[src/rtl/switch_debouncer.sv]
// Switch conditioning: per-channel synchroniser and stability-counter debouncer with
// registered press/release pulses and a record of the most recent press.
module switch_debouncer #(
    parameter int unsigned NUM_INPUTS      = 16,
    parameter int unsigned DEBOUNCE_CYCLES = 20,
    parameter int unsigned SYNC_STAGES     = 2,
    localparam int unsigned IdxW = (NUM_INPUTS > 1) ? $clog2(NUM_INPUTS) : 1,
    localparam int unsigned CntW = $clog2(DEBOUNCE_CYCLES + 1)
) (
    input  logic                  clk_i,
    input  logic                  rst_ni,
    input  logic [NUM_INPUTS-1:0] raw_i,
    output logic [NUM_INPUTS-1:0] level_o,
    output logic [NUM_INPUTS-1:0] press_o,
    output logic [NUM_INPUTS-1:0] release_o,
    output logic                  any_press_o,
    output logic [IdxW-1:0]       last_idx_o,
    output logic                  last_valid_o
);

    localparam logic [CntW-1:0] CntMax = CntW'(DEBOUNCE_CYCLES - 1);

    logic [NUM_INPUTS-1:0] sync_q [SYNC_STAGES];
    logic [NUM_INPUTS-1:0] synced;
    logic [CntW-1:0]       cnt_q  [NUM_INPUTS];
    logic [CntW-1:0]       cnt_d  [NUM_INPUTS];
    logic [NUM_INPUTS-1:0] level_q, level_d;
    logic [NUM_INPUTS-1:0] press_q, press_d;
    logic [NUM_INPUTS-1:0] release_q, release_d;
    logic                  any_press_q;
    logic [IdxW-1:0]       last_idx_q, last_idx_d;
    logic                  last_valid_q;

    assign synced = sync_q[SYNC_STAGES-1];

    always_ff @(posedge clk_i) begin
        if (!rst_ni) begin
            for (int s = 0; s < SYNC_STAGES; s++) begin
                sync_q[s] <= '0;
            end
        end else begin
            sync_q[0] <= raw_i;
            for (int s = 1; s < SYNC_STAGES; s++) begin
                sync_q[s] <= sync_q[s-1];
            end
        end
    end

    // Any sample that agrees with the current level restarts the count.
    always_comb begin
        level_d   = level_q;
        press_d   = '0;
        release_d = '0;
        for (int i = 0; i < NUM_INPUTS; i++) begin
            cnt_d[i] = '0;
            if (synced[i] != level_q[i]) begin
                if (cnt_q[i] == CntMax) begin
                    level_d[i]   = synced[i];
                    press_d[i]   = synced[i];
                    release_d[i] = ~synced[i];
                end else begin
                    cnt_d[i] = cnt_q[i] + CntW'(1);
                end
            end
        end
    end

    // Descending scan so the lowest pressed index wins.
    always_comb begin
        last_idx_d = last_idx_q;
        for (int i = NUM_INPUTS - 1; i >= 0; i--) begin
            if (press_q[i]) begin
                last_idx_d = IdxW'(i);
            end
        end
    end

    always_ff @(posedge clk_i) begin
        if (!rst_ni) begin
            for (int i = 0; i < NUM_INPUTS; i++) begin
                cnt_q[i] <= '0;
            end
            level_q      <= '0;
            press_q      <= '0;
            release_q    <= '0;
            any_press_q  <= 1'b0;
            last_idx_q   <= '0;
            last_valid_q <= 1'b0;
        end else begin
            for (int i = 0; i < NUM_INPUTS; i++) begin
                cnt_q[i] <= cnt_d[i];
            end
            level_q      <= level_d;
            press_q      <= press_d;
            release_q    <= release_d;
            any_press_q  <= |press_d;
            last_idx_q   <= last_idx_d;
            last_valid_q <= last_valid_q | (|press_q);
        end
    end

    assign level_o      = level_q;
    assign press_o      = press_q;
    assign release_o    = release_q;
    assign any_press_o  = any_press_q;
    assign last_idx_o   = last_idx_q;
    assign last_valid_o = last_valid_q;

endmodule

[config.mk]
export PLATFORM = asap7
export DESIGN_NAME = switch_debouncer
export DESIGN_NICKNAME = d
export VERILOG_FILES = /design/src/rtl/switch_debouncer.sv
export SDC_FILE = /design/constraint.sdc
export NUM_CORES = 1
export LEC_CHECK = 0
export ABC_AREA = 1
export BUFFER_PORTS_ARGS = -buffer_cell BUFx2_ASAP7_75t_R
export CAP_MARGIN = 20
export CORE_MARGIN = 3
export CORE_UTILIZATION = 50
export CORNER = BC
export CTS_BUF_LIST = BUFx16f_ASAP7_75t_R
export DETAILED_ROUTE_END_ITERATION = 7
export GPL_TIMING_DRIVEN = 0
export PLACE_DENSITY = 0.67
export SETUP_SLACK_MARGIN = 20.0
export SLEW_MARGIN = 25
export SYNTH_ARGS = -nofsm -noshare
export SYNTH_HDL_FRONTEND = slang
export SYNTH_SLANG_ARGS = --single-unit
[constraint.sdc]
# times in ps, capacitances in fF
create_clock -name clk_i -period 330 [get_ports clk_i]
set_input_delay 33 -clock clk_i [delete_from_list [all_inputs] [get_ports clk_i]]
set_output_delay 33 -clock clk_i [all_outputs]
set_load 3 [all_outputs]
==> results.md, run 1 <==
- Outcome: complete, no violations
- Clock period minus worst slack: 186 ps
- Layout area overhead: 16.6%
- Clock Sinks: 166
- Top Layer Used: M5
- Worst EP required: 369 ps
- Most frequent cells after synthesis: DFFHQNx1 (166), INVx1 (129), AND3x1 (94)
- Lkg Pwr: 75.9 nW
- Placed Area: 106 sq um
- Hold Crit Depth: 3
- Placeable Area: 188 sq um
- Reg-to-Reg Start: cnt_q[1][25]
- CTS Buf Count: 17
- Top cell type's share of synthesized area: 49.3%
- Initial DRC Count: 141
- Crit path kind: flip-flop to flip-flop
- CTS tree: done
- Proportion of layout cells with a drive suffix above 1: 39.5%
- Final nets: 870
- 1st-pass router iterations: 4
- GP Congestion: 0.554
- Hold Crit Class: primary input to flip-flop
- DR WL M3: 811 um
- Vias/cell: 6.09
- Fin area: 114 sq um
- Top-count cell post-synth: DFFHQNx1
- Largest net degree at the start of global routing: 17
- Max Clock Skew: 16.3 ps
- Reg2Reg Setup Slack: 144 ps
- Synth area leader: DFFHQNx1
- Max Cap Violations: 0
- # setup viols final: 0
- Worst Hold End: sync_q[0][8]
- Vias in the first global route: 5756
- Hold buffers post-CTS: 16
- GRT Total Usage: 5.23%
- Peak VDD IR: 5.40 mV
- PostCTS Resize Cnt: 0
- Clk slew on worst S/H paths: 10 ps
- Synth warn: 1
- H-tree levels: 4
- Rows: 50
- Ys async rst share: 0%
- Seq/Total Area, Yosys: 49.3%
- Number of remaining DRC errors: 0
- Clk Latency, worst-skew pair: 57 ps
- Slew Limit Headroom: 83.1%
- Antenna Cells: 0
- Critical R2R Capture: any_press_o
- Vert. Die Dim: 20.0 um
- WL/cell: 1.79 um
- Total length of routed M4 wires: 140 um
- Mapped Cells: 743
- DRT M2 WL: 697 um
- Slew @ Worst Pin: 54.0 ps
- IO buf count: 71
- Cell area after synthesis: 98.1 sq um
- Mapped Nets: 761
- Setup_tns: 0 ps
- Area contributors post-synth: DFFHQNx1 (49%), AND3x1 (8.4%), AND2x2 (6.2%)
- Detailed placement HPWL: 1.34 mm
- Fmax: 5.38 GHz
- R2r worst-path depth: 8
- Pwr dens: 14800 mW/mm^2
- Pwr Total: 1.69 mW
- Clk buf depth: 2
- Gr ovfl total: 0
- Hold Fails Final Rpt: 0
- Routed WL: 1.72 mm
- Initial Util: 52.2%
- Slew Limit Fails: 0
- Fin crit share: 56.3%
- Top FF cell, synth: DFFHQNx1
- Critical Path Fanout Max: 6
- Post-CTS Setup Bufs: 0
- Routed Antenna Nets: 0
- Crit start category: flip-flop
- Synth Register Bits: 166
- Synth unique cells: 22
- Hold Crit Start: raw_i[8]
- WP data arrival: 224 ps
- Die area: 400 sq um
- Crit end category: flip-flop
- Mean post-synth cell area: 0.132 sq um
- Die width: 20.0 um
- Top Ports: 72
- Root Buffer: BUFx16f
- Via Count: 5871
- First-pass GRT wire length: 2.73 mm
- Unrepaired setup endpoints after global routing: false
how the worst max path moves through the flow:
stage,from,end,slack [ps]
after floorplan,cnt_q[1][25],any_press_o,164
after global placement,cnt_q[0][35],any_press_o,153
after detailed placement,cnt_q[0][10],any_press_o,151
after CTS,cnt_q[0][10],any_press_o,145
after global routing,cnt_q[1][25],any_press_o,134
final,cnt_q[1][25],any_press_o,144
through the flow:
stage	hold slack (ps)	worst slack [ps]	cells	utilization, %
floorplan	32.8	164	743	-
global placement	33.0	153	914	56.5
detailed placement	33.1	151	914	56.5
CTS	1.49	145	961	60.7
global route	0.217	134	964	60.8
finish	1.69	144	964	60.8
metal layers:
metal	vias up	track usage, %
M7	-	0
M3	184	10.2
M2	3101	10.8
M6	0	0
M5	0	1.90
M1	2524	-
M4	62	2.68
layout by cell type (no fill, tap or decap), types with 19 or more instances in the layout:
cell type  netlist  layout
INVx2           13      20
BUFx2            9      99
INVx1          129     131
NAND2x1         25      25
NOR2x1          66      66
AND2x2          70      70
BUFx16f          0      19
NOR2x2          22      22
OA21x2          49      49
DFFHQNx1       166     166
AND3x1          94      94
XNOR2x2         31      31
power by group:
group | internal [mW] | total [mW] | leakage (nW) | switching, mW
logic | 0.0251 | 0.0474 | 42.1 | 0.0223
registers | 0.770 | 0.778 | 27.3 | 0.00776
clock network | 0.540 | 0.863 | 6.60 | 0.323
registers in the layout, summed over array words and instances (netlist names):
signal,flops
release_o,16
press_o,16
last_idx_o,4
cnt_q,80
sync_q,32
last_valid_o,1
any_press_o,1
level_o,16
area by class of cell:
type                    count  area [sq um]
clock inverters            12         0.714
flip-flops and latches    166          48.4
repair buffers             90          6.56
well taps                 100          2.92
fillers                   957          73.7
multi-input cells         426          42.7
inverters                 142          6.40
plain buffers               9         0.656
clock buffers              19          6.09
cells by family after synthesis:
family / synth area share, %
flops: 49.3
compound gates: 8.37
simple gates: 29.9
buf+inv: 7.19
xor+xnor: 5.23
worst max-delay path: stages, from the launching register on:
cell and delay [ps]:
DFFHQNx1 47, NOR2x2 18, INVx2 7, OR4x2 35
NOR2x1 17, NOR2x1 12, NAND2x1 10, NOR2x1 11
AOI21x1 10
(Power assumes the default switching activity.)
==> run 2: changes to the inputs <==
--- a/config.mk
+++ b/config.mk
@@ -5,7 +5,7 @@
 export SDC_FILE = /design/constraint.sdc
 export NUM_CORES = 1
 export LEC_CHECK = 0
-export ABC_AREA = 1
+export ABC_AREA = 0
 export BUFFER_PORTS_ARGS = -buffer_cell BUFx2_ASAP7_75t_R
 export CAP_MARGIN = 20
 export CORE_MARGIN = 3
==> constraint.sdc (replaced) <==
# times in ps, capacitances in fF
create_clock -name clk_i -period 180 [get_ports clk_i]
set_input_delay 18 -clock clk_i [delete_from_list [all_inputs] [get_ports clk_i]]
set_output_delay 18 -clock clk_i [all_outputs]
set_load 3 [all_outputs]
==> results.md, run 2 <==
- Top cell type's share of synthesized area: 51.3% (was 49.3%)
- Synth unique cells: 22 (unchanged)
- Slew Limit Headroom: 87.0% (was 83.1%)
- Most frequent cells in the layout: DFFHQNx1 (148), INVx1 (119), BUFx2 (117) (was DFFHQNx1 (166), INVx1 (131), BUFx2 (99))
- # setup viols final: 0 (unchanged)
- GP Congestion: 0.540 (was 0.554)
- H-tree levels: 4 (unchanged)
- Area contributors post-synth: DFFHQNx1 (51%), AND3x1 (7.4%), AND2x2 (7.2%) (was DFFHQNx1 (49%), AND3x1 (8.4%), AND2x2 (6.2%))
- First-pass GRT wire length: 2.92 mm (was 2.73 mm)
- WP data arrival: 203 ps (was 224 ps)
- Routed Antenna Nets: 0 (unchanged)
- DRT M2 WL: 689 um (was 697 um)
- Largest register FFs: 80 (unchanged)
- Root Buffer: BUFx16f (unchanged)
- Total length of routed M4 wires: 185 um (was 140 um)
- Placeable Area: 181 sq um (was 188 sq um)
- Cell area after synthesis: 94.3 sq um (was 98.1 sq um)
- Mapped Cells: 685 (was 743)
- 1st-pass router iterations: 4 (unchanged)
- Sequential cell area: 48.7 sq um (was 48.4 sq um)
- Setup_tns: 0 ps (unchanged)
- Synth warn: 1 (unchanged)
- Fin crit share: 91.2% (was 56.3%)
- Slew @ Worst Pin: 41.7 ps (was 54.0 ps)
- Crit end category: flip-flop (unchanged)
- # fillers: 923 (was 957)
- Detailed placement HPWL: 1.35 mm (was 1.34 mm)
- Seq/Total Area, Yosys: 51.3% (was 49.3%)
- Pwr Total: 3.15 mW (was 1.69 mW)
- CP Cell Sequence: AND4x2 > AND3x4 > AND4x1 > NAND2x1 > OA211x2 (was NOR2x2 > INVx2 > OR4x2 > NOR2x1 > NOR2x1 > NAND2x1 > NOR2x1 > AOI21x1)
- WL/cell: 1.94 um (was 1.79 um)
- Max Cap Violations: 0 (unchanged)
- Ys async rst share: 0% (unchanged)
- Final hold slack: 1.36 ps (was 1.69 ps)
- CTS tree: done (unchanged)
- Vert. Die Dim: 19.7 um (was 20.0 um)
- Most frequent cells after synthesis: DFFHQNx1 (166), INVx1 (118), AND3x1 (80) (was DFFHQNx1 (166), INVx1 (129), AND3x1 (94))
- Number of remaining DRC errors: 0 (unchanged)
- Synth area leader: DFFHQNx1 (unchanged)
- Gr ovfl total: 0 (unchanged)
- Top-count cell post-synth: DFFHQNx1 (unchanged)
- Most flops, register: cnt_q (unchanged)
- Die area: 389 sq um (was 400 sq um)
- Via Count: 6111 (was 5871)
- Pwr dens: 26800 mW/mm^2 (was 14800 mW/mm^2)
- GRT Total Usage: 5.91% (was 5.23%)
- Top Ports: 72 (unchanged)
- CTS Buf Count: 17 (unchanged)
- Outcome: complete, no violations (unchanged)
- Clk slew on worst S/H paths: 11 ps (was 10 ps)
- Slew Limit Fails: 0 (unchanged)
- Crit path kind: flip-flop to flip-flop (unchanged)
- Routed WL: 1.90 mm (was 1.72 mm)
- Largest regs: cnt_q (80), sync_q (32) (unchanged)
- Clock Sinks: 166 (unchanged)
- Vias in the first global route: 5892 (was 5756)
- Max Clock Skew: 9.85 ps (was 16.3 ps)
- Peak VDD IR: 10.4 mV (was 5.40 mV)
- Most common cell after layout, fill and taps aside: DFFHQNx1 (unchanged)
- Proportion of layout cells with a drive suffix above 1: 47.4% (was 39.5%)
- Hold Fails Final Rpt: 0 (unchanged)
- Reg2Reg Setup Slack: 16 ps (was 144 ps)
- Mapped Nets: 703 (was 761)
- Lkg Pwr: 83.7 nW (was 75.9 nW)
- Mean post-synth cell area: 0.138 sq um (was 0.132 sq um)
- Initial Util: 52.2% (about the same)
- Crit start category: flip-flop (unchanged)
- Vias/cell: 6.24 (was 6.09)
- Crit-path max cell delay: 40 ps (was 47 ps)
- IO buf count: 71 (unchanged)
- Antenna Cells: 0 (unchanged)
- Hold Crit Class: primary input to flip-flop (unchanged)
- Synth Register Bits: 166 (unchanged)
- Top FF cell, synth: DFFHQNx1 (unchanged)
- Multi-input gate area: 40.2 sq um (was 42.7 sq um)
- Layout area overhead: 24.8% (was 16.6%)
- Worst EP required: 219 ps (was 369 ps)
- Initial DRC Count: 106 (was 141)
- Final core occ: 65.1% (was 60.8%)
- Clk buf depth: 2 (unchanged)
- Worst path top cell family by delay: simple AND/OR/NAND/NOR gates (unchanged)
- Die width: 19.7 um (was 20.0 um)
- Largest net degree at the start of global routing: 17 (unchanged)
- Rows: 49 (was 50)
- Slowest-stage cell, CP: DFFHQNx1 (unchanged)
- Unrepaired setup endpoints after global routing: true (was false)
- Clk Latency, worst-skew pair: 51 ps (was 57 ps)
- Fmax: 6.09 GHz (was 5.38 GHz)
- DR WL M3: 955 um (was 811 um)
- CP bufs+invs: 0 (was 1)
- Clock period minus worst slack: 164 ps (was 186 ps)
- Final nets: 887 (was 870)
- Critical Path Fanout Max: 3 (was 6)
## run 2: cell type report
type	instances	share of cell area (%)
sequential	166	41.4
multi-input combinational	389	34.2
timing repair buffer	165	11.0
clock buffer	19	5.18
inverter	118	4.39
tap	98	2.43
clock inverter	13	0.793
buffer	12	0.743
## run 2: metrics by stage
| step | instances | area (sq um) | setup slack [ps] |
|---|---|---|---|
| finish | 980 | 118 | 15.9 |
| global route | 980 | 118 | 12.5 |
| CTS | 954 | 115 | 20.0 |
| detailed placement | 854 | 102 | 3.93 |
| global placement | 854 | 102 | 5.59 |
| floorplan | 685 | 94.5 | 18.1 |
## run 2: final timing paths
path | from | to | cells past startpoint
max | press_o[13] | last_idx_o[0] | 5
min | raw_i[10] | sync_q[0][10] | 4
max reg2reg | press_o[13] | last_idx_o[0] | 5
min reg2reg | sync_q[0][26] | release_o[10] | 1
## run 2: per-layer routing
metal / track usage [%] / share of wire (%)
M3: 12.4 / 50
M5: 1.87 / 3.7
M4: 2.77 / 9.7
M7: 0 / 0
M6: 0 / 0
M2: 11.6 / 36
## run 2: repair_timing
item,in CTS,in global routing
resized for setup,15,8
cloned,0,0
hold buffers,32,2
setup buffers,36,24
setup endpoints to repair,4,3
pin swaps,3,9
endpoints found under the hold margin,16,2
## run 2: cell families (layout without fill, tap and decap cells)
family          after synthesis  in the layout  synth area share, %
flops                       166            166                 51.3
buf+inv                     130            327                 6.40
compound gates               60             60                 7.08
xor+xnor                     51             51                 8.68
simple gates                278            278                 26.5
## run 2: worst register-to-register path, stage by stage, from the launching register on
cell and delay, ps:
DFFHQNx1 40, AND4x2 32, AND3x4 23, AND4x1 27, NAND2x1 7, OA211x2 25
## run 2: power by group
| group | leakage [nW] | internal (mW) | switching [mW] |
|---|---|---|---|
| Combinational | 48.8 | 0.0596 | 0.0494 |
| Sequential | 28.1 | 1.41 | 0.0116 |
| Clock | 6.82 | 0.995 | 0.621 |
